===== src/rtl/ps2_dir_queue_pkg.sv =====
// ============================================================================
// ps2_dir_queue_pkg : shared encodings for the PS/2 direction queue
// Rev 1.0
// ============================================================================
`default_nettype none

package ps2_dir_queue_pkg;

    typedef enum logic [1:0] {
        DIR_UP    = 2'b00,
        DIR_DOWN  = 2'b01,
        DIR_LEFT  = 2'b10,
        DIR_RIGHT = 2'b11
    } dir_e;

    localparam logic [7:0] SC_EXT   = 8'hE0;
    localparam logic [7:0] SC_BRK   = 8'hF0;
    localparam logic [7:0] SC_UP    = 8'h75;
    localparam logic [7:0] SC_DOWN  = 8'h72;
    localparam logic [7:0] SC_LEFT  = 8'h6B;
    localparam logic [7:0] SC_RIGHT = 8'h74;
    localparam logic [7:0] SC_SPACE = 8'h29;

    typedef enum logic [1:0] {
        ST_IDLE    = 2'd0,
        ST_EXT     = 2'd1,
        ST_BRK     = 2'd2,
        ST_EXT_BRK = 2'd3
    } dec_state_e;

    // Up/down and left/right differ only in the LSB of their encoding.
    function automatic dir_e dir_opposite(input dir_e d);
        return dir_e'(d ^ 2'b01);
    endfunction

    // Held vector is ordered {up,down,left,right}.
    function automatic logic [3:0] dir_held_mask(input dir_e d);
        return 4'b1000 >> d;
    endfunction

endpackage

`default_nettype wire


===== src/rtl/ps2_dir_queue_if.sv =====
// ============================================================================
// ps2_dir_queue_if : scan-code input, queue consumer and status signals
// Rev 1.0
// ============================================================================
`default_nettype none

interface ps2_dir_queue_if;
    import ps2_dir_queue_pkg::*;

    logic       ps2_done;
    logic [7:0] ps2_data;
    logic       pop;
    logic       dir_valid;
    dir_e       dir_code;
    logic [3:0] held;
    logic       pause_toggle;
    logic       overflow;

    modport master (
        output ps2_done, ps2_data, pop,
        input  dir_valid, dir_code, held, pause_toggle, overflow
    );

    modport slave (
        input  ps2_done, ps2_data, pop,
        output dir_valid, dir_code, held, pause_toggle, overflow
    );

endinterface

`default_nettype wire


===== src/rtl/ps2_dir_queue_sync_fifo.sv =====
// ============================================================================
// ps2_dir_queue_sync_fifo : single-clock FIFO, power-of-two depth
// Rev 1.0
// ============================================================================
`default_nettype none

module ps2_dir_queue_sync_fifo #(
    parameter int WIDTH = 2,
    parameter int DEPTH = 4
) (
    input  wire logic                     clk,
    input  wire logic                     rst,
    input  wire logic                     push,
    input  wire logic [WIDTH-1:0]         din,
    input  wire logic                     pop,
    output logic      [WIDTH-1:0]         dout,
    output logic                          full,
    output logic                          empty,
    output logic      [$clog2(DEPTH):0]   count
);

    localparam int AW = $clog2(DEPTH);

    logic [WIDTH-1:0] mem_q [DEPTH];
    logic [WIDTH-1:0] mem_d [DEPTH];
    logic [AW-1:0]    wr_ptr_q, wr_ptr_d;
    logic [AW-1:0]    rd_ptr_q, rd_ptr_d;
    logic [AW:0]      count_q, count_d;
    logic             pop_ok;
    logic             push_ok;

    assign full    = (count_q == (AW+1)'(DEPTH));
    assign empty   = (count_q == '0);
    assign count   = count_q;
    assign dout    = mem_q[rd_ptr_q];
    assign pop_ok  = pop && !empty;
    // A full FIFO still takes a push when the head leaves in the same cycle.
    assign push_ok = push && (!full || pop_ok);

    always_comb begin
        mem_d    = mem_q;
        wr_ptr_d = wr_ptr_q;
        rd_ptr_d = rd_ptr_q;
        if (push_ok) begin
            mem_d[wr_ptr_q] = din;
            wr_ptr_d        = wr_ptr_q + AW'(1);
        end
        if (pop_ok) begin
            rd_ptr_d = rd_ptr_q + AW'(1);
        end
        count_d = count_q + (AW+1)'(push_ok) - (AW+1)'(pop_ok);
    end

    always_ff @(posedge clk or negedge rst) begin
        if (!rst) begin
            for (int i = 0; i < DEPTH; i++) begin
                mem_q[i] <= '0;
            end
            wr_ptr_q <= '0;
            rd_ptr_q <= '0;
            count_q  <= '0;
        end else begin
            mem_q    <= mem_d;
            wr_ptr_q <= wr_ptr_d;
            rd_ptr_q <= rd_ptr_d;
            count_q  <= count_d;
        end
    end

endmodule

`default_nettype wire


===== src/rtl/ps2_dir_queue.sv =====
// ============================================================================
// ps2_dir_queue : PS/2 set-2 arrow/space decoder feeding a direction queue
// Rev 1.0
// ============================================================================
`default_nettype none

module ps2_dir_queue
    import ps2_dir_queue_pkg::*;
#(
    parameter int FIFO_DEPTH       = 4,
    parameter int BLOCK_REVERSE    = 1,
    parameter int TYPEMATIC_FILTER = 1
) (
    input  wire logic       clk,
    input  wire logic       rst,
    ps2_dir_queue_if.slave  bus
);

    localparam int AW = $clog2(FIFO_DEPTH);

    dec_state_e state_q, state_d;
    logic [3:0] held_q, held_d;
    logic       space_held_q, space_held_d;
    dir_e       last_dir_q, last_dir_d;
    logic       last_vld_q, last_vld_d;
    logic       pause_q, pause_d;
    logic       ovf_q, ovf_d;

    logic       byte_decoded;
    logic       is_break;
    logic       key_is_dir;
    logic       key_is_space;
    dir_e       key_dir;
    logic [3:0] dir_mask;
    logic       dir_make;
    logic       dir_break;
    logic       dir_repeat;
    logic       dir_redundant;
    logic       push_req;
    logic       pop_ok;
    logic       dir_valid;

    logic [1:0] fifo_dout;
    logic       fifo_full;
    logic       fifo_empty;
    logic [AW:0] fifo_count;

    // State register
    always_ff @(posedge clk or negedge rst) begin
        if (!rst) begin
            state_q <= ST_IDLE;
        end else begin
            state_q <= state_d;
        end
    end

    // Next-state logic: only prefix bytes move away from IDLE
    always_comb begin
        state_d = state_q;
        if (bus.ps2_done) begin
            unique case (state_q)
                ST_IDLE: begin
                    if (bus.ps2_data == SC_EXT)      state_d = ST_EXT;
                    else if (bus.ps2_data == SC_BRK) state_d = ST_BRK;
                    else                             state_d = ST_IDLE;
                end
                ST_EXT:  state_d = (bus.ps2_data == SC_BRK) ? ST_EXT_BRK : ST_IDLE;
                default: state_d = ST_IDLE;
            endcase
        end
    end

    // Output logic: which strobes carry a key code, and of what kind
    always_comb begin
        byte_decoded = bus.ps2_done
                     && !((state_q == ST_IDLE) && (bus.ps2_data == SC_EXT || bus.ps2_data == SC_BRK))
                     && !((state_q == ST_EXT)  && (bus.ps2_data == SC_BRK));
        is_break     = (state_q == ST_BRK) || (state_q == ST_EXT_BRK);
        key_is_dir   = 1'b1;
        key_is_space = 1'b0;
        key_dir      = DIR_UP;
        case (bus.ps2_data)
            SC_UP:    key_dir = DIR_UP;
            SC_DOWN:  key_dir = DIR_DOWN;
            SC_LEFT:  key_dir = DIR_LEFT;
            SC_RIGHT: key_dir = DIR_RIGHT;
            SC_SPACE: begin
                key_is_dir   = 1'b0;
                key_is_space = 1'b1;
            end
            default:  key_is_dir = 1'b0;
        endcase
    end

    always_comb begin
        dir_mask      = dir_held_mask(key_dir);
        dir_make      = byte_decoded && !is_break && key_is_dir;
        dir_break     = byte_decoded &&  is_break && key_is_dir;
        dir_repeat    = (TYPEMATIC_FILTER != 0) && ((held_q & dir_mask) != 4'b0000);
        dir_redundant = last_vld_q && ((key_dir == last_dir_q)
                        || ((BLOCK_REVERSE != 0) && (key_dir == dir_opposite(last_dir_q))));
        push_req      = dir_make && !dir_repeat && !dir_redundant;
        pop_ok        = bus.pop && !fifo_empty;

        held_d = held_q;
        if (dir_make)  held_d = held_q |  dir_mask;
        if (dir_break) held_d = held_q & ~dir_mask;

        space_held_d = space_held_q;
        pause_d      = 1'b0;
        if (byte_decoded && key_is_space) begin
            if (is_break) begin
                space_held_d = 1'b0;
            end else begin
                space_held_d = 1'b1;
                pause_d      = !((TYPEMATIC_FILTER != 0) && space_held_q);
            end
        end

        // last_dir only follows entries that actually landed in the queue
        last_dir_d = last_dir_q;
        last_vld_d = last_vld_q;
        ovf_d      = 1'b0;
        if (push_req) begin
            if (!fifo_full || pop_ok) begin
                last_dir_d = key_dir;
                last_vld_d = 1'b1;
            end else begin
                ovf_d = 1'b1;
            end
        end
    end

    always_ff @(posedge clk or negedge rst) begin
        if (!rst) begin
            held_q       <= 4'b0000;
            space_held_q <= 1'b0;
            last_dir_q   <= DIR_UP;
            last_vld_q   <= 1'b0;
            pause_q      <= 1'b0;
            ovf_q        <= 1'b0;
        end else begin
            held_q       <= held_d;
            space_held_q <= space_held_d;
            last_dir_q   <= last_dir_d;
            last_vld_q   <= last_vld_d;
            pause_q      <= pause_d;
            ovf_q        <= ovf_d;
        end
    end

    ps2_dir_queue_sync_fifo #(
        .WIDTH (2),
        .DEPTH (FIFO_DEPTH)
    ) u_fifo (
        .clk   (clk),
        .rst   (rst),
        .push  (push_req),
        .din   (key_dir),
        .pop   (bus.pop),
        .dout  (fifo_dout),
        .full  (fifo_full),
        .empty (fifo_empty),
        .count (fifo_count)
    );

    assign dir_valid        = (fifo_count != '0);
    assign bus.dir_valid    = dir_valid;
    assign bus.dir_code     = dir_valid ? dir_e'(fifo_dout) : DIR_UP;
    assign bus.held         = held_q;
    assign bus.pause_toggle = pause_q;
    assign bus.overflow     = ovf_q;

endmodule

`default_nettype wire


===== src/flat_wrapper.sv =====
// flat-port wrapper written by rule: the top's interface ports become plain ports
module ps2_dir_queue_flat import ps2_dir_queue_pkg::*;
#(
    parameter int FIFO_DEPTH       = 4,
    parameter int BLOCK_REVERSE    = 1,
    parameter int TYPEMATIC_FILTER = 1
)
  (clk, rst, bus_ps2_done, bus_ps2_data, bus_pop, bus_dir_valid, bus_dir_code, bus_held, bus_pause_toggle, bus_overflow);
  ps2_dir_queue_if bus_i ();
  input  wire logic clk;
  input  wire logic rst;
  input wire logic [$bits(bus_i.ps2_done)-1:0] bus_ps2_done;
  input wire logic [$bits(bus_i.ps2_data)-1:0] bus_ps2_data;
  input wire logic [$bits(bus_i.pop)-1:0] bus_pop;
  output wire logic [$bits(bus_i.dir_valid)-1:0] bus_dir_valid;
  output wire logic [$bits(bus_i.dir_code)-1:0] bus_dir_code;
  output wire logic [$bits(bus_i.held)-1:0] bus_held;
  output wire logic [$bits(bus_i.pause_toggle)-1:0] bus_pause_toggle;
  output wire logic [$bits(bus_i.overflow)-1:0] bus_overflow;
  assign bus_i.ps2_done = bus_ps2_done;
  assign bus_i.ps2_data = bus_ps2_data;
  assign bus_i.pop = bus_pop;
  assign bus_dir_valid = bus_i.dir_valid;
  assign bus_dir_code = bus_i.dir_code;
  assign bus_held = bus_i.held;
  assign bus_pause_toggle = bus_i.pause_toggle;
  assign bus_overflow = bus_i.overflow;
  ps2_dir_queue #(.FIFO_DEPTH(FIFO_DEPTH), .BLOCK_REVERSE(BLOCK_REVERSE), .TYPEMATIC_FILTER(TYPEMATIC_FILTER)) u_core (.clk(clk), .rst(rst), .bus(bus_i));
endmodule

===== config.mk =====
export PLATFORM = asap7
export DESIGN_NAME = ps2_dir_queue_flat
export DESIGN_NICKNAME = d
export VERILOG_FILES = /design/src/rtl/ps2_dir_queue_pkg.sv /design/src/rtl/ps2_dir_queue_if.sv /design/src/rtl/ps2_dir_queue_sync_fifo.sv /design/src/rtl/ps2_dir_queue.sv /design/src/flat_wrapper.sv
export SDC_FILE = /design/constraint.sdc
export NUM_CORES = 1
export LEC_CHECK = 0
export ABC_AREA = 1
export BUFFER_PORTS_ARGS = -buffer_cell BUFx2_ASAP7_75t_R
export CAP_MARGIN = 20
export CORE_ASPECT_RATIO = 1.1
export CORE_MARGIN = 1
export CORE_UTILIZATION = 64
export CORNER = BC
export CTS_CLUSTER_DIAMETER = 40
export CTS_CLUSTER_SIZE = 14
export DETAILED_ROUTE_END_ITERATION = 7
export GPL_TIMING_DRIVEN = 1
export PLACE_DENSITY_LB_ADDON = 0.08
export SYNTH_ARGS = -nofsm -noshare
export SYNTH_HDL_FRONTEND = slang
export SYNTH_HIERARCHICAL = 1
export SYNTH_MINIMUM_KEEP_SIZE = 0
export SYNTH_SLANG_ARGS = --single-unit

===== constraint.sdc =====
# times in ps, capacitances in fF
create_clock -name clk -period 670 [get_ports clk]
set_input_delay 67 -clock clk [delete_from_list [all_inputs] [get_ports clk]]
set_output_delay 67 -clock clk [all_outputs]
set_load 0.5 [all_outputs]

===== asap7_excerpts/config.mk =====
# From asap7/config.mk (excerpt)
# The design's config.mk overrides what is set with ?=.
export DONT_USE_CELLS          = *x1p*_ASAP7* *xp*_ASAP7*
export DONT_USE_CELLS          += SDF* ICG*
export PLACE_DENSITY ?= 0.60
export MIN_ROUTING_LAYER       ?= M2
export MIN_CLK_ROUTING_LAYER   ?= M4
export MAX_ROUTING_LAYER       ?= M7

===== asap7_excerpts/tech.lef =====
# From asap7/lef/asap7_tech_1x_201209.lef (excerpt)
LAYER M1
  TYPE ROUTING ;
  DIRECTION VERTICAL ;
  PITCH 0.036 ;
  WIDTH 0.018 ;
END M1
LAYER M2
  TYPE ROUTING ;
  DIRECTION HORIZONTAL ;
  WIDTH 0.018 ;
  PITCH 0.045 0.036 ;
END M2
LAYER M3
  TYPE ROUTING ;
  DIRECTION VERTICAL ;
  PITCH 0.036 ;
  WIDTH 0.018 ;
END M3
LAYER M4
  TYPE ROUTING ;
  DIRECTION HORIZONTAL ;
  PITCH 0.048 ;
  WIDTH 0.024 ;
END M4
LAYER M5
  TYPE ROUTING ;
  DIRECTION VERTICAL ;
  PITCH 0.048 ;
  WIDTH 0.024 ;
END M5
LAYER M6
  TYPE ROUTING ;
  DIRECTION HORIZONTAL ;
  PITCH 0.064 ;
  WIDTH 0.032 ;
END M6
LAYER M7
  TYPE ROUTING ;
  DIRECTION VERTICAL ;
  PITCH 0.064 ;
  WIDTH 0.032 ;
  TYPE ROUTING ;
  DIRECTION VERTICAL ;
END M7
# From asap7/lef/asap7sc7p5t_28_R_1x_220121a.lef (excerpt)
SITE asap7sc7p5t
  CLASS CORE ;
  SIZE 0.054 BY 0.270 ;
END asap7sc7p5t

===== asap7_excerpts/setRC.tcl =====
# From asap7/setRC.tcl (excerpt)
# Resistance in kohm and capacitance in fF, per um of wire. Final timing uses extracted values instead.
set_layer_rc -layer M2 -resistance 4.62311E-02 -capacitance 1.84542E-01
set_layer_rc -layer M3 -resistance 3.63251E-02 -capacitance 1.53955E-01
set_layer_rc -layer M4 -resistance 2.03083E-02 -capacitance 1.89434E-01
set_layer_rc -layer M5 -resistance 1.93005E-02 -capacitance 1.71593E-01
set_layer_rc -layer M6 -resistance 1.18619E-02 -capacitance 1.76146E-01
set_layer_rc -layer M7 -resistance 1.25311E-02 -capacitance 1.47030E-01
set_wire_rc -signal -resistance 3.23151E-02 -capacitance 1.73323E-01
set_wire_rc -clock -resistance 5.13971E-02 -capacitance 1.44549E-01

===== asap7_excerpts/cells.lib =====
/* Excerpt of the cell library that the flow read, with its values unchanged. It holds, for a
   selection of cell families, the type with the most instances after synthesis of run 1. It also
   covers part of the worst setup path after synthesis of run 1. Some of that path's arcs have their
   delay table, with only the index points near the path's slews and loads. Units and nominal
   conditions, the same in each file, are given once. Other cells, attributes and tables are
   omitted. */
/* asap7/lib/NLDM/asap7sc7p5t_INVBUF_RVT_FF_nldm_220122.lib.gz */
library (asap7sc7p5t_INVBUF_RVT_FF_nldm_211120) {
  delay_model : table_lookup;
  capacitive_load_unit (1,ff);
  leakage_power_unit : "1pW";
  time_unit : "1ps";
  voltage_unit : "1V";
  input_threshold_pct_fall : 50;
  input_threshold_pct_rise : 50;
  nom_temperature : 0;
  nom_voltage : 0.77;
  output_threshold_pct_fall : 50;
  output_threshold_pct_rise : 50;
  slew_lower_threshold_pct_fall : 10;
  slew_lower_threshold_pct_rise : 10;
  slew_upper_threshold_pct_fall : 90;
  slew_upper_threshold_pct_rise : 90;
  operating_conditions (PVT_0P77V_0C) {
    process : 1;
    temperature : 0;
    voltage : 0.77;
  }
  lu_table_template (delay_template_7x7_x1) {
    variable_1 : input_net_transition;
    variable_2 : total_output_net_capacitance;
  }
  cell (BUFx6f_ASAP7_75t_R) {
    area : 0.1458;
    pin (Y) {
      direction : output;
      function : "A";
      timing () {
        related_pin : "A";
        timing_sense : positive_unate;
        timing_type : combinational;
        cell_fall (delay_template_7x7_x1) {
          index_1 ("5, 10");
          index_2 ("5.76, 11.52");
          values ( \
            "13.293, 16.0337", \
            "14.9841, 17.745" \
          );
        }
      }
    }
    pin (A) {
      direction : input;
      capacitance : 1.33316;
    }
  }
  cell (INVx1_ASAP7_75t_R) {
    area : 0.04374;
    leakage_power () {
      value : 32.6162;
    }
    pin (Y) {
      direction : output;
      function : "!A";
    }
    pin (A) {
      direction : input;
      capacitance : 0.683716;
    }
  }
  cell (INVx2_ASAP7_75t_R) {
    area : 0.05832;
    pin (Y) {
      direction : output;
      function : "!A";
      timing () {
        related_pin : "A";
        timing_sense : negative_unate;
        timing_type : combinational;
        cell_fall (delay_template_7x7_x1) {
          index_1 ("20, 40");
          index_2 ("1.44, 2.88");
          values ( \
            "7.02784, 9.84565", \
            "8.81972, 12.6278" \
          );
        }
      }
    }
    pin (A) {
      direction : input;
      capacitance : 1.32045;
    }
  }
}
/* asap7/lib/NLDM/asap7sc7p5t_OA_RVT_FF_nldm_211120.lib.gz */
library (asap7sc7p5t_OA_RVT_FF_nldm_211120) {
  lu_table_template (delay_template_7x7_x1) {
    variable_1 : input_net_transition;
    variable_2 : total_output_net_capacitance;
  }
  cell (OA21x2_ASAP7_75t_R) {
    area : 0.10206;
    pin (Y) {
      direction : output;
      function : "(A1 * B) + (A2 * B)";
      timing () {
        related_pin : "A2";
        timing_sense : positive_unate;
        timing_type : combinational;
        cell_fall (delay_template_7x7_x1) {
          index_1 ("5, 10");
          index_2 ("1.44, 2.88");
          values ( \
            "16.8908, 19.3758", \
            "18.2879, 20.7219" \
          );
        }
      }
    }
    pin (A1) {
      direction : input;
      capacitance : 0.618357;
    }
    pin (A2) {
      direction : input;
      capacitance : 0.64849;
    }
    pin (B) {
      direction : input;
      capacitance : 0.636321;
    }
  }
}
/* asap7/lib/NLDM/asap7sc7p5t_SIMPLE_RVT_FF_nldm_211120.lib.gz */
library (asap7sc7p5t_SIMPLE_RVT_FF_nldm_250407) {
  lu_table_template (delay_template_7x7) {
    variable_1 : input_net_transition;
    variable_2 : total_output_net_capacitance;
  }
  cell (NAND2x1_ASAP7_75t_R) {
    area : 0.08748;
    cell_leakage_power : 73.0228;
    leakage_power () {
      value : 73.0228;
    }
    pin (Y) {
      direction : output;
      function : "(!A) + (!B)";
    }
    pin (A) {
      direction : input;
      capacitance : 1.07898;
    }
    pin (B) {
      direction : input;
      capacitance : 1.08055;
    }
  }
  cell (NAND2x2_ASAP7_75t_R) {
    area : 0.1458;
    pin (Y) {
      direction : output;
      function : "(!A) + (!B)";
      timing () {
        related_pin : "A";
        timing_sense : negative_unate;
        timing_type : combinational;
        cell_rise (delay_template_7x7) {
          index_1 ("10, 20, 40");
          index_2 ("2.88, 5.76");
          values ( \
            "11.3785, 15.3199", \
            "14.6549, 18.7669", \
            "19.5022, 24.8643" \
          );
        }
      }
    }
    pin (A) {
      direction : input;
      capacitance : 2.09909;
    }
    pin (B) {
      direction : input;
      capacitance : 2.22176;
    }
  }
  cell (NOR2x1_ASAP7_75t_R) {
    area : 0.08748;
    cell_leakage_power : 45.8729;
    leakage_power () {
      value : 45.8729;
    }
    pin (Y) {
      direction : output;
      function : "(!A * !B)";
    }
    pin (A) {
      direction : input;
      capacitance : 1.08944;
    }
    pin (B) {
      direction : input;
      capacitance : 1.10419;
    }
  }
  cell (XOR2x2_ASAP7_75t_R) {
    area : 0.16038;
    pin (Y) {
      direction : output;
      function : "(A * !B) + (!A * B)";
      timing () {
        related_pin : "B";
        timing_sense : non_unate;
        timing_type : combinational;
        cell_rise (delay_template_7x7) {
          index_1 ("10, 20, 40, 80");
          index_2 ("1.44, 2.88, 5.76");
          values ( \
            "25.3921, 28.0178, 32.4869", \
            "28.3523, 30.9757, 35.4471", \
            "32.7811, 35.3928, 39.8584", \
            "39.2371, 41.8523, 46.3264" \
          );
        }
      }
    }
    pin (A) {
      direction : input;
      capacitance : 0.995826;
    }
    pin (B) {
      direction : input;
      capacitance : 1.08174;
    }
  }
}

* Word-level counts from Yosys, hierarchy flattened
Index checks and enable logic that the tools add are counted.
** Word-level totals
- Register bits :: 27
- Input bits :: 12
- Output and inout port bits :: 9
- Word-level logic and storage cells :: 97
** Cells by class
- Add/sub/neg operators :: 4
- $lt $le $gt $ge :: 3
- Equality and inequality tests :: 13
- Shift operators :: 1
- Muxes and demuxes :: 21
- Bitwise operators :: 7
- Reduce and logical (&&, ||, !) cells :: 34
** Operators by type and width (number)
- $eq A8 B7 Y1 const B :: 4
- $eq A8 B8 Y1 const B :: 2
- $logic_and A1 B1 Y1 :: 15
- $mux W2 :: 7
- $and A4 B4 Y4 :: 2
- $bwmux W8 :: 1
- $eq A8 B6 Y1 const B :: 1
- $logic_not A1 Y1 :: 8
- $mux W4 :: 2
- $mux W1 :: 7
- $ge A3 B3 Y1 const B :: 2
- $not A2 Y3 :: 2
- $pmux W2 S3 :: 1
- $add A2 B1 Y2 const B :: 2
- $bmux W2 S2 :: 1
- $demux W2 S2 :: 1
- $eq A2 B2 Y1 :: 2
- $eq A2 B2 Y1 const B :: 2
- $logic_or A1 B1 Y1 :: 4
- $not A4 Y4 :: 1
- $or A4 B4 Y4 :: 1
- $pmux W2 S2 :: 1
- $reduce_bool A4 Y1 :: 1
- $reduce_or A4 Y1 :: 1
- other kinds (12) :: 12

* Depth between registers and ports, before layout
Gate-level depths: netlist of run 1.
- Word-level depth :: 13
- Mapped depth :: 17
- Mapped depth without buffers :: 16

* Modules after synthesis
The synthesis of run 1 kept the hierarchy.
** By module, submodules not included
- ps2_dir_queue :: instances 1, cells an instance 132, area an instance 15.353 um2, sequential area each 4.170 um2
- ps2_dir_queue_sync_fifo :: instances 1, cells an instance 99, area an instance 13.749 um2, sequential area each 5.686 um2

* Worst setup path before layout of run 1
OpenSTA, ideal clock, no wires.
- Path type :: input-to-reg
- From :: input port bus_ps2_data[1]
- To :: register u_core.u_fifo.count_q[2], in the netlist u_core/u_fifo/count[2]
- Library setup time :: 14.7 ps
- Arrival time :: 314.8 ps
- Required time :: 655.3 ps
- Slack :: 340.5 ps
- Cell stages on the path :: 16
- Buffers on the path :: 1
- Cells stage by stage :: BUFx6f > NAND2x1 > INVx1 > NAND2x1 > NOR2x1 > OA21x2 > OAI21x1 > INVx1 > NOR2x2 > INVx1 > NAND2x2 > INVx2 > OA21x2 > FAx1 > XOR2x2 > XOR2x2
** Between the ends
- Longest elaborated chain between the ends :: 13
- Elaborated cells between the ends (all ways) :: 32
- Classes of those cells :: add/sub: 2; eq/ne: 8; shift: 1; mux: 2; bitwise: 1; reduce/logical: 18
** Ends and longest elaborated chain
- start, declared :: RTL line flat_wrapper.sv:13 : input wire logic [$bits(bus_i.ps2_data)-1:0] bus_ps2_data;
- branches (longest 9 deep; another with $eq A8 B7 Y1)
- $logic_and A1 B1 Y1 (*) :: RTL line ps2_dir_queue.sv:102 : push_req = dir_make && !dir_repeat && !dir_redundant;
- named net u_core.push_req :: RTL line ps2_dir_queue.sv:39 : logic push_req;
- $logic_and A1 B1 Y1 (*) :: RTL line ps2_dir_queue_sync_fifo.sv:38 : assign push_ok = push && (!full || pop_ok);
- $add A3 B1 Y3 (*) :: RTL line ps2_dir_queue_sync_fifo.sv:51 : count_d = count_q + (AW+1)'(push_ok) - (AW+1)'(pop_ok);
- $sub A3 B1 Y3 (*) :: RTL line ps2_dir_queue_sync_fifo.sv:51
- named net u_core.u_fifo.count_d[2] :: RTL line ps2_dir_queue_sync_fifo.sv:28 : logic [AW:0] count_q, count_d;
- end signal, assigned :: RTL line ps2_dir_queue_sync_fifo.sv:66 : count_q <= count_d;
- end, declared :: RTL line ps2_dir_queue_sync_fifo.sv:28
Mark *: on every way through the listed nets, which the timed path passes.
A chain may end at the register's enable or synchronous reset.

* Worst setup path after layout of run 1
- From :: register u_core.state_q[1]
- To :: register u_core.u_fifo.count_q[2], in the netlist u_core/u_fifo/count[2]
** Between the ends
- Longest elaborated chain between the ends :: 12
- Elaborated cells between the ends (all ways) :: 19
- Classes of those cells :: add/sub: 2; eq/ne: 3; reduce/logical: 14
** Ends and longest elaborated chain
- start, declared :: RTL line ps2_dir_queue.sv:21 : dec_state_e state_q, state_d;
- start signal, assigned :: RTL line ps2_dir_queue.sv:53 : state_q <= state_d;
- $logic_not A2 Y1 :: RTL line ps2_dir_queue.sv:76 : && !((state_q == ST_IDLE) && (bus.ps2_data == SC_EXT || bus.ps2_data == SC_BRK))
- $logic_and A1 B1 Y1 :: RTL line ps2_dir_queue.sv:76
- $logic_not A1 Y1 :: RTL line ps2_dir_queue.sv:76
- $logic_and A1 B1 Y1 :: RTL line ps2_dir_queue.sv:76
- $logic_and A1 B1 Y1 :: RTL line ps2_dir_queue.sv:77 : && !((state_q == ST_EXT) && (bus.ps2_data == SC_BRK));
- $logic_and A1 B1 Y1 (*) (2 in a row) :: RTL line ps2_dir_queue.sv:97 : dir_make = byte_decoded && !is_break && key_is_dir;
- $logic_and A1 B1 Y1 (*) (2 in a row) :: RTL line ps2_dir_queue.sv:102
- named net u_core.push_req :: RTL line ps2_dir_queue.sv:39
- $logic_and A1 B1 Y1 (*) :: RTL line ps2_dir_queue_sync_fifo.sv:38
- $add A3 B1 Y3 (*) :: RTL line ps2_dir_queue_sync_fifo.sv:51
- $sub A3 B1 Y3 (*) :: RTL line ps2_dir_queue_sync_fifo.sv:51
- named net u_core.u_fifo.count_d[2] :: RTL line ps2_dir_queue_sync_fifo.sv:28
Mark *: on every way through the listed nets, which the timed path passes. The rest lies on a longest branch.

* Use of the excerpt's cells after synthesis of run 1
** Instances and area
- INVx1 :: number 44, area 1.925 um2
- NOR2x1 :: number 32, area 2.799 um2
- NAND2x1 :: number 30, area 2.624 um2
- NAND2x2 :: number 10, area 1.458 um2
- XOR2x2 :: number 6, area 0.962 um2
- OA21x2 :: number 5, area 0.510 um2
- INVx2 :: number 3, area 0.175 um2
- BUFx6f :: number 1, area 0.146 um2
- other types (21) :: number 100, area 18.502 um2
- all cells :: number 231, area 29.102 um2

* Cell delays on the worst setup path before layout of run 1
OpenSTA, ideal clock, no wires.
** Start of the path
- Path type :: input-to-reg
- Input arrival :: 67.0 ps
** Arc by arc
- BUFx6f :: pins A -> Y, transitions fall -> fall, input slew 0.0 ps, load 7.66 fF, arc delay 12.5 ps, arrival at the output 79.5 ps
- NAND2x1 :: pins B -> Y, transitions fall -> rise, input slew 9.9 ps, load 1.74 fF, arc delay 10.7 ps, arrival at the output 90.2 ps
- INVx1 :: pins A -> Y, transitions rise -> fall, input slew 14.8 ps, load 1.08 fF, arc delay 7.8 ps, arrival at the output 98.0 ps
- NAND2x1 :: pins B -> Y, transitions fall -> rise, input slew 9.2 ps, load 1.05 fF, arc delay 8.5 ps, arrival at the output 106.5 ps
- NOR2x1 :: pins A -> Y, transitions rise -> fall, input slew 14.2 ps, load 5.76 fF, arc delay 21.9 ps, arrival at the output 128.4 ps
- OA21x2 :: pins A1 -> Y, transitions fall -> fall, input slew 33.1 ps, load 1.08 fF, arc delay 21.9 ps, arrival at the output 150.3 ps
- OAI21x1 :: pins A2 -> Y, transitions fall -> rise, input slew 7.8 ps, load 2.02 fF, arc delay 11.6 ps, arrival at the output 162.0 ps
- INVx1 :: pins A -> Y, transitions rise -> fall, input slew 18.7 ps, load 2.11 fF, arc delay 11.8 ps, arrival at the output 173.7 ps
- NOR2x2 :: pins A -> Y, transitions fall -> rise, input slew 14.6 ps, load 4.10 fF, arc delay 12.6 ps, arrival at the output 186.3 ps
- INVx1 :: pins A -> Y, transitions rise -> fall, input slew 17.5 ps, load 3.28 fF, arc delay 14.6 ps, arrival at the output 200.9 ps
- NAND2x2 :: pins A -> Y, transitions fall -> rise, input slew 19.4 ps, load 4.89 fF, arc delay 17.3 ps, arrival at the output 218.2 ps
- INVx2 :: pins A -> Y, transitions rise -> fall, input slew 21.8 ps, load 1.87 fF, arc delay 8.1 ps, arrival at the output 226.3 ps
- OA21x2 :: pins A2 -> Y, transitions fall -> fall, input slew 9.6 ps, load 1.65 fF, arc delay 18.5 ps, arrival at the output 244.8 ps
- FAx1 :: pins CI -> CON, transitions fall -> rise, input slew 8.8 ps, load 1.08 fF, arc delay 16.5 ps, arrival at the output 261.3 ps
- XOR2x2 :: pins B -> Y, transitions rise -> rise, input slew 34.1 ps, load 0.92 fF, arc delay 30.5 ps, arrival at the output 291.9 ps
- XOR2x2 :: pins A -> Y, transitions rise -> rise, input slew 8.2 ps, load 0.62 fF, arc delay 22.9 ps, arrival at the output 314.8 ps
** End of the path
- Arrival time :: 314.8 ps
- Required time :: 655.3 ps
- Slack :: 340.5 ps

==> results of run 1 <==
==> metal layers <==
metal / track usage [%] / part of all wire, %
M7: 0 / 0
M6: 0 / 0
M5: 2.11 / 2.0
M4: 2.34 / 6.2
M3: 19.1 / 57
M2: 15.9 / 35
==> worst paths after layout <==
kind	start	to	slack, ps	depth (start not counted)
worst min-delay path	rst	u_core/space_held_q	34	1
worst min register to register	u_core/state_q[0]	u_core/state_q[0]	39	1
min in group clk	u_core/state_q[0]	u_core/state_q[0]	39	1
worst max register to register	u_core/state_q[1]	u_core/u_fifo/count[2]	343	13
worst max-delay path	u_core/state_q[1]	u_core/u_fifo/count[2]	343	13
max in group asynchronous	rst	u_core/bus.held[0]	613	1
==> flip-flops by register name, summed over array words and instances, names as in the netlist <==
signal / cells
u_core/u_fifo/mem_q: 8
u_core/state_q: 2
u_core/bus.pause_toggle: 1
u_core/space_held_q: 1
u_core/u_fifo/count: 3
u_core/last_vld_q: 1
u_core/u_fifo/rd_ptr_q: 2
u_core/bus.overflow: 1
u_core/bus.held: 4
u_core/u_fifo/wr_ptr_q: 2
u_core/last_dir_q: 1
==> layout by cell type (no fill, tap or decap) <==
| cell type | instances |
|---|---|
| NOR2x2 | 10 |
| BUFx2 | 23 |
| OR4x2 | 1 |
| NAND3x1 | 10 |
| NOR3x1 | 3 |
| AND5x1 | 1 |
| OAI22x1 | 1 |
| XOR2x2 | 6 |
| INVx1 | 44 |
| OAI21x1 | 7 |
| OR2x2 | 1 |
| AND3x1 | 6 |
| FAx1 | 1 |
| OR3x1 | 3 |
| AND2x2 | 2 |
| AOI21x1 | 9 |
| TIEHIx1 | 26 |
| OA21x2 | 5 |
| DFFASRHQNx1 | 26 |
| INVx3 | 2 |
| NOR2x1 | 32 |
| INVx2 | 3 |
| INVx5 | 1 |
| AO21x1 | 10 |
| NAND2x2 | 10 |
| NAND2x1 | 30 |
| AO21x2 | 3 |
==> logic make-up (layout without fill, tap and decap cells) <==
group,after synthesis,count (layout),synth area share [%]
compound gates,35,35,12.7
xor+xnor,6,6,3.31
fa+ha+maj,1,1,0.701
buf+inv,52,73,8.87
flops,26,26,33.9
other cells,2,26,0.301
simple gates,109,109,40.2
==> power breakdown <==
group,internal (uW),switching [uW],total (uW)
clock network,7.09,19.0,26.1
logic,45.5,47.1,92.6
registers,54.1,15.3,69.4
total,107,81.4,188
==> critical path, stage by stage, from the launching register on <==
cell and delay (ps):
DFFASRHQNx1 68, INVx1 24, NOR2x1 15, AOI21x1 17, NAND2x1 15, INVx1 15
NAND3x1 12, NOR2x2 13, OAI21x1 26, NOR2x1 17, OA21x2 21, FAx1 14
XOR2x2 29, XOR2x2 23
==> cell usage after synthesis, types with 3 or more instances <==
master,number,area (um^2)
OR3x1,3,0.262
AO21x2,3,0.306
NOR2x2,10,1.46
INVx2,3,0.175
AOI21x1,9,1.05
NAND2x2,10,1.46
INVx1,44,1.92
NOR2x1,32,2.80
OA21x2,5,0.510
AND3x1,6,0.525
NAND3x1,10,1.60
AO21x1,10,0.875
NOR3x1,3,0.481
NAND2x1,30,2.62
DFFASRHQNx1,26,9.86
OAI21x1,7,0.816
XOR2x2,6,0.962
==> cell type report <==
| class | instances | area [um^2] | area share, % |
|---|---|---|---|
| multi-input cells | 151 | 16.6 | 50.2 |
| clock buffers | 3 | 0.219 | 0.662 |
| repair buffers | 20 | 1.46 | 4.41 |
| inverters | 49 | 2.27 | 6.88 |
| flip-flops and latches | 26 | 9.86 | 29.8 |
| well taps | 50 | 1.46 | 4.41 |
| clock inverters | 1 | 0.0729 | 0.221 |
| tie cells | 26 | 1.14 | 3.44 |
==> through the flow <==
stage               util [%]  hold WS (ps)  instance area [um^2]
finish                  76.8          34.0                  33.1
global route            76.8          32.2                  33.1
CTS                     76.8          36.2                  33.1
detailed placement      76.2          38.5                  32.8
global placement        76.2          39.2                  32.8
floorplan                  -          36.0                  30.2
==> flow_summary_export.csv, run 1 <==
group,metric,value,unit
route,finalWirelength,453,um
timing,worst_pin_slew,85.5,ps
die,rows,25,
timing,min_period,327,ps
layout,antenna_cells,0,
cts,cts_tree,"built",
timing,skew,3.39,ps
worst_setup_path,path_class,"flop to flop",
placed_design,place_ws,315,ps
worst_setup_path,cp-start-kind,"flop",
placed_design,dp_hpwl,389,um
cts,cts_made_buffers,3,
status,run_status,"complete, no violations",
worst_setup_path,crit_required,696,ps
layout,final_layout_size_suffix_gt1_share,24.3,%
cts,ctsResizeCount,0,
pwr,p_per_area,5690,nW/um^2
layout,fill_cells,254,
cts,root_buffer,"BUFx2",
cts,numClockSinks,26,
logic_synthesis,yosysUniqueCellTypes,29,
timing,tns,0,ps
worst_setup_path,cp_max_fo,8,
cts,cts_setup_buffers,0,
route,ant_nets,0,
worst_setup_path,cp-end-kind,"flop",
job,drv_cap,0,
pwr,total_leakage_power,0.0166,uW
route,wire_per_inst,1.39,um
global_route,grt_pass1_vias,1880,
layout,layout.cells.non_filler,326,
global_route,grt_max_degree,27,
die,die_h,9.07,um
logic_synthesis,synthArstFlopShare,100,%
logic_synthesis,postSynthAreaPerCell,0.126,um^2
layout,area_growth,13.6,%
timing,hold_viol_final,0,
timing,period_share,48.9,%
layout,final_nets,290,
route,via_count,1846,
placed_design,gp_congestion,0.529,
global_route,overflow,0,
timing,fin_ws,343,ps
worst_setup_path,worstPathArrival,353,ps
logic_synthesis,netlist_instances,231,
die,core,43.0,um^2
route,dr.first_iter.drc_count,15,
cts,clk_latency,38,ps
die,die-area,76.5,um^2
route,via_per_inst,5.66,
timing,final-max-slew-violation-count,0,
placed_design,portBuffers,20,
die,die_width,8.43,um
timing,finalSetupViolCount,0,
global_route,grt_pass1_wl,788,um
timing,relSlewSlack,73.3,%
pwr,ir_drop,1460,uV
logic_synthesis,ys_ff_latch,26,
logic_synthesis,yosysSeqAreaShare,33.9,%
logic_synthesis,synth_area,29.1,um^2
global_route,track_usage,8.21,%
die,start_util,67.7,%
min_path,hold_class,"input port to async pin",
die,io_pins,21,
pwr,total_power,188,uW
route,m4_length,28,um
route,wl_m3,256,um
timing,rsz0062_at_grt,"no",
timing,fmax,3050,MHz
route,drc,0,
cts,postCtsHoldBufs,0,
placed_design,dp_cells,322,
logic_synthesis,synth_ff_type,"DFFASRHQNx1",
route,drt-m2-wl,159,um
cts,path_clk_slew,35,ps
route,firstDrtPassIters,3,
cts,clockBufferDepth,2,
logic_synthesis,synth_warnings,34,
cts,h-tree-depth,1,
No activity file was read; power rests on OpenSTA's default activity.
==> run 2: changes to the inputs <==
CORE_UTILIZATION = 54   (was 64)
clock period = 290 ps   (was 670 ps; I/O delays follow)
==> flow_summary_export.csv, run 2 (synthesized netlist as in run 1, its figures left out) <==
group,metric,value,unit
route,via_count,1883,
die,io_pins,21,
cts,ctsResizeCount,0,
pwr,p_per_area,12500,nW/um^2
cts,h-tree-depth,1,
cts,cts_tree,"built",
cts,clockBufferDepth,2,
route,drc,0,
worst_setup_path,crit_required,315,ps
layout,antenna_cells,0,
worst_setup_path,crit_slowest_cell,"DFFASRHQNx1",
route,via_per_inst,5.40,
cts,path_clk_slew,31,ps
worst_setup_path,crit_path_max_incr_delay,50,ps
layout,fin_area,34.8,um^2
worst_setup_path,worstPathArrival,295,ps
timing,rsz0062_at_grt,"no",
placed_design,placed_cell_area,34.6,um^2
worst_setup_path,crit_start,"u_core/state_q[1]",
layout,final_layout_size_suffix_gt1_share,29.0,%
global_route,track_usage,6.84,%
timing,hold_viol_final,7,
timing,min_period,270,ps
worst_setup_path,crit_family,"simple AND/OR/NAND/NOR gates",
die,die-area,87.3,um^2
timing,worst_pin_slew,88.8,ps
die,rows,28,
timing,hold-worst-slack,-1.33,ps
placed_design,dp_hpwl,387,um
global_route,grt_pass1_wl,775,um
layout,final_common_cell,"INVx1",
cts,root_buffer,"BUFx2",
global_route,grt_pass1_vias,1886,
timing,period_share,93.1,%
cts,cts_made_buffers,3,
timing,fmax,3700,MHz
layout,final_nets,308,
worst_setup_path,cp_max_fo,4,
layout,fill_cells,329,
die,start_util,55.3,%
job,drv_cap,0,
status,violations,"negative hold slack",
worst_setup_path,path_class,"flop to flop",
route,ant_nets,0,
timing,skew,3.47,ps
timing,relSlewSlack,72.2,%
worst_setup_path,cp-start-kind,"flop",
global_route,grt_max_degree,27,
cts,numClockSinks,26,
cts,clk_latency,36,ps
timing,final-max-slew-violation-count,0,
worst_setup_path,rrSetupSlack,20,ps
status,run_status,"complete, but fails checks",
route,finalWirelength,443,um
worst_setup_path,r2r-end,"u_core/u_fifo/count[2]",
cts,cts_setup_buffers,0,
placed_design,gp_congestion,0.524,
die,die_width,9.00,um
min_path,hold_class,"input port to async pin",
pwr,ir_drop,2540,uV
route,firstDrtPassIters,4,
layout,regMostFlops,"u_core/u_fifo/mem_q",
timing,finalSetupViolCount,0,
route,wire_per_inst,1.27,um
cts,postCtsHoldBufs,0,
worst_setup_path,rr_worst_depth,14,
worst_setup_path,worst-path-stages,14,
worst_setup_path,crit_buf_inv,4,
layout,final_cell_mix,"43 x INVx1, 32 x NOR2x1, 30 x NAND2x1, 26 x DFFASRHQNx1, 26 x TIEHIx1",
worst_setup_path,crit_chain,"INVx1 > NOR2x1 > AOI21x1 > NAND2x1 > INVx2 > NAND3x1 > NOR2x2 > INVx1 > NAND2x2 > INVx2 > OA21x2 > FAx1 > XOR2x2 > XOR2x2",
placed_design,portBuffers,20,
layout,largest_reg_flops,8,
global_route,overflow,0,
pwr,total_leakage_power,0.0184,uW
die,die_h,9.70,um
worst_setup_path,r2r-start,"u_core/state_q[1]",
worst_setup_path,cp-end-kind,"flop",
timing,tns,0,ps
die,core,52.7,um^2
route,dr.first_iter.drc_count,12,
layout,area_growth,19.6,%
worst_setup_path,crit_end,"u_core/u_fifo/count[2]",
## run 2: cell count changes in the layout (fill, tap and decap cells not counted)
cell,delta
INVx1,-1
BUFx6f,+1
INVx3,-1
BUFx3,+17
INVx2,+1
## run 2: worst min-delay path by stage
stage / from / end / slack, ps / cells after the start
CTS: rst / u_core/u_fifo/count[1] / 0.4 / 1
finish: rst / u_core/u_fifo/count[1] / -1 / 1
floorplan: rst / u_core/bus.held[0] / 12 / 0
global placement: u_core/state_q[0] / u_core/state_q[0] / 38 / 1
global route: rst / u_core/u_fifo/count[1] / 0.4 / 1
detailed placement: u_core/state_q[0] / u_core/state_q[0] / 38 / 1
## run 2: power breakdown
| group | leakage (uW) | internal (uW) | switching [uW] |
|---|---|---|---|
| clock network | 0.000130 | 14.3 | 38.7 |
| registers | 0.00279 | 125 | 35.0 |
| logic | 0.0155 | 113 | 109 |
## run 2: per-layer routing
metal	GRT usage (%)	wire (um)	vias to the layer above	share of wire [%]
M6	0	0	0	0
M7	0	0	-	0
M1	-	-	798	-
M4	1.45	14	10	3.2
M2	13.7	167	1042	38
M5	1.92	9	0	2.0
M3	15.6	251	33	57
## run 2: final cells by class
cell class	count	area, um^2	share of cell area [%]
clock buffer	3	0.219	0.628
inverter	49	2.29	6.58
multi-input combinational	151	16.6	47.6
sequential	26	9.86	28.3
tap	56	1.63	4.69
tie	26	1.14	3.27
timing repair buffer	38	3.09	8.88
## run 2: metrics by stage
stage,worst slack (ps),instances,power (uW),util (%)
6_report,19.9,349,435,66.1
5_1_grt,8.66,349,452,66.1
4_1_cts,19.3,349,437,66.1
3_5_place_dp,0.519,346,386,65.7
3_3_place_gp,3.74,346,383,65.7
2_1_floorplan,0.605,255,343,-
==> run 3: changes to the inputs <==
ABC_AREA = 0   (was 1)
CORE_UTILIZATION = 53   (was 54)
==> flow_summary_export.csv, run 3 <==
group,metric,value,unit
status,run_status,"complete, no violations",
cts,clk_latency,38,ps
worst_setup_path,crit_path_max_incr_delay,55,ps
worst_setup_path,cp_max_fo,3,
placed_design,dp_cells,303,
timing,worst_pin_slew,85.8,ps
placed_design,dp_hpwl,383,um
pwr,switchingPower,146,uW
logic_synthesis,yosysSeqAreaShare,39.1,%
global_route,grt_max_degree,27,
job,drv_cap,0,
route,wl_m3,264,um
die,die_width,8.58,um
timing,min_period,277,ps
pwr,ir_drop,2560,uV
layout,fin_area,30.8,um^2
cts,cts_made_buffers,3,
timing,period_share,95.4,%
placed_design,gp_congestion,0.529,
logic_synthesis,synthArstFlopShare,100,%
pwr,total_power,386,uW
cts,clockBufferDepth,2,
layout,final_common_cell,"INVx1",
layout,layout.cells.non_filler,308,
worst_setup_path,r2r-end,"u_core/u_fifo/count[2]",
logic_synthesis,netlist_instances,193,
global_route,grt_pass1_wl,770,um
placed_design,portBuffers,20,
route,m4_length,23,um
logic_synthesis,synth_top_area_share,39.1,%
logic_synthesis,synth_area,25.2,um^2
layout,post-route-util,67.1,%
route,drc,0,
logic_synthesis,yosysUniqueCellTypes,33,
timing,rsz0062_at_grt,"no",
timing,final-max-slew-violation-count,0,
min_path,holdPathStages,2,
worst_setup_path,crit_required,315,ps
logic_synthesis,synth_common_cells,"34 x INVx1, 26 x DFFASRHQNx1, 16 x AO21x1",
route,wire_per_inst,1.49,um
worst_setup_path,rr_worst_depth,10,
cts,root_buffer,"BUFx2",
worst_setup_path,path_class,"flop to flop",
route,dr.first_iter.drc_count,11,
timing,relSlewSlack,73.2,%
die,die_h,9.24,um
route,finalWirelength,460,um
global_route,track_usage,7.38,%
layout,antenna_cells,0,
global_route,grt_pass1_vias,1843,
timing,fmax,3610,MHz
logic_synthesis,postSynthAreaPerCell,0.131,um^2
worst_setup_path,rrSetupSlack,13,ps
pwr,total_leakage_power,0.0172,uW
worst_setup_path,path_common_cell,"XNOR2x2",
timing,tns,0,ps
logic_synthesis,synth_warnings,34,
cts,cts_tree,"built",
die,rows,26,
cts,path_clk_slew,33,ps
timing,skew,3.61,ps
worst_setup_path,crit_chain,"AND2x2 > OA211x2 > AO21x1 > NOR2x1 > AND3x1 > XOR2x2 > AND2x4 > FAx1 > XNOR2x2 > XNOR2x2",
min_path,hold_class,"input port to flop",
route,firstDrtPassIters,2,
timing,finalSetupViolCount,0,
route,ant_nets,0,
global_route,overflow,0,
worst_setup_path,worstPathArrival,302,ps
die,die-area,79.2,um^2
logic_synthesis,synthTopCellsByArea,"DFFASRHQNx1 39%, INVx1 5.9%, AO21x1 5.5%",
worst_setup_path,crit_start,"u_core/last_dir_q[1]",
layout,regMostFlops,"u_core/u_fifo/mem_q",
logic_synthesis,synth_most_common_cell,"INVx1",
min_path,hold_path_end,"u_core/state_q[0]",
die,start_util,55.0,%
layout,area_growth,22.1,%
route,via_count,1874,
die,io_pins,21,
placed_design,placed_cell_area,30.4,um^2
pwr,pwr-share-seq,41.7,%
route,via_per_inst,6.08,
logic_synthesis,ys_ff_latch,26,
pwr,p_int,240,uW
pwr,combPwrFrac,43.1,%
pwr,power_switching_share,37.8,%
pwr,p_per_area,12500,nW/um^2
layout,final_nets,270,
worst_setup_path,cp-end-kind,"flop",
cts,ctsResizeCount,0,
layout,final_layout_size_suffix_gt1_share,35.5,%
pwr,clkPwrFrac,15.2,%
min_path,hp-start,"bus_ps2_done",
worst_setup_path,r2r-start,"u_core/last_dir_q[1]",
timing,hold_viol_final,0,
worst_setup_path,crit_slowest_cell,"DFFASRHQNx1",
worst_setup_path,cp-start-kind,"flop",
layout,largest_reg_flops,8,
route,drt-m2-wl,162,um
die,core,45.9,um^2
cts,numClockSinks,26,
logic_synthesis,yosysTopAreaCell,"DFFASRHQNx1",
logic_synthesis,synth_ff_type,"DFFASRHQNx1",
cts,h-tree-depth,1,
layout,final_cell_mix,"34 x INVx1, 26 x DFFASRHQNx1, 26 x TIEHIx1, 24 x BUFx2, 18 x BUFx3",
run 3: cell types whose count changed in the layout (fill, tap and decap cells not counted), sizes merged, moves of 7 or more:
cell,before,now
AND2,2,10
AND4,0,7
AOI21,9,2
INV,49,36
NAND2,40,12
NAND3,10,1
NOR2,42,13
OA211,0,7
run 3: worst max-delay path, delay by kind of cell, from the launching register on:
family	cells	cell delay (ps)
AO/OA/AOI/OAI	2	46
flip-flops	1	55
adder cells (fa/ha/maj)	1	21
AND/OR/NAND/NOR	4	69
XOR/XNOR	3	72
run 3: logic make-up (layout without fill, tap and decap cells):
group,Yosys count,count (layout),synth area share (%)
other,2,26,0.347
AO/OA/AOI/OAI,48,48,20.8
flip-flops,26,26,39.1
AND/OR/NAND/NOR,68,68,25.4
buffers and inverters,39,78,7.92
adder cells (fa/ha/maj),1,1,0.809
XOR/XNOR,9,9,5.72
run 3: metrics by stage:
stage | worst slack [ps] | hold WS (ps)
floorplan | -8.00 | 12.1
global placement | -6.69 | 42.0
detailed placement | -13.5 | 43.0
CTS | 13.6 | 5.08
global route | 6.74 | 3.49
finish | 13.2 | 5.54
run 3: area by class of cell:
cell class              count  area [um^2]
fillers                   256         15.1
multi-input cells         126         13.3
flip-flops and latches     26         9.86
repair buffers             39         3.11
inverters                  35         1.55
well taps                  52         1.52
tie cells                  26         1.14
clock buffers               3        0.219
clock inverters             1       0.0729
run 3: what timing repair did:
item,4_1_cts,5_1_grt
hold buffers,1,0
endpoints found under the hold margin,16,0
setup buffers,0,0
run 3: worst max-delay path by stage:
stage	slack (ps)	endpoint	cells after the start
floorplan	-8	u_core/u_fifo/count[2]	12
global placement	-7	u_core/u_fifo/count[2]	12
detailed placement	-14	u_core/u_fifo/count[2]	12
CTS	14	u_core/u_fifo/count[2]	11
global route	7	u_core/u_fifo/count[2]	10
finish	13	u_core/u_fifo/count[2]	10
run 3: layer usage:
layer	share of wire, %	global-route usage (%)	up-vias
M5	2.0	1.88	0
M7	0	0	-
M1	-	-	751
M2	35	13.6	1044
M4	5.0	1.79	11
M3	57	18.0	68
M6	0	0	0
run 3: power by group through the flow:
stage | combinational (uW) | clock, uW | sequential, uW
floorplan | 140 | 0 | 152
global placement | 161 | 0 | 163
detailed placement | 165 | 0 | 165
CTS | 166 | 59.3 | 161
global route | 173 | 62.0 | 163
finish | 166 | 58.5 | 161
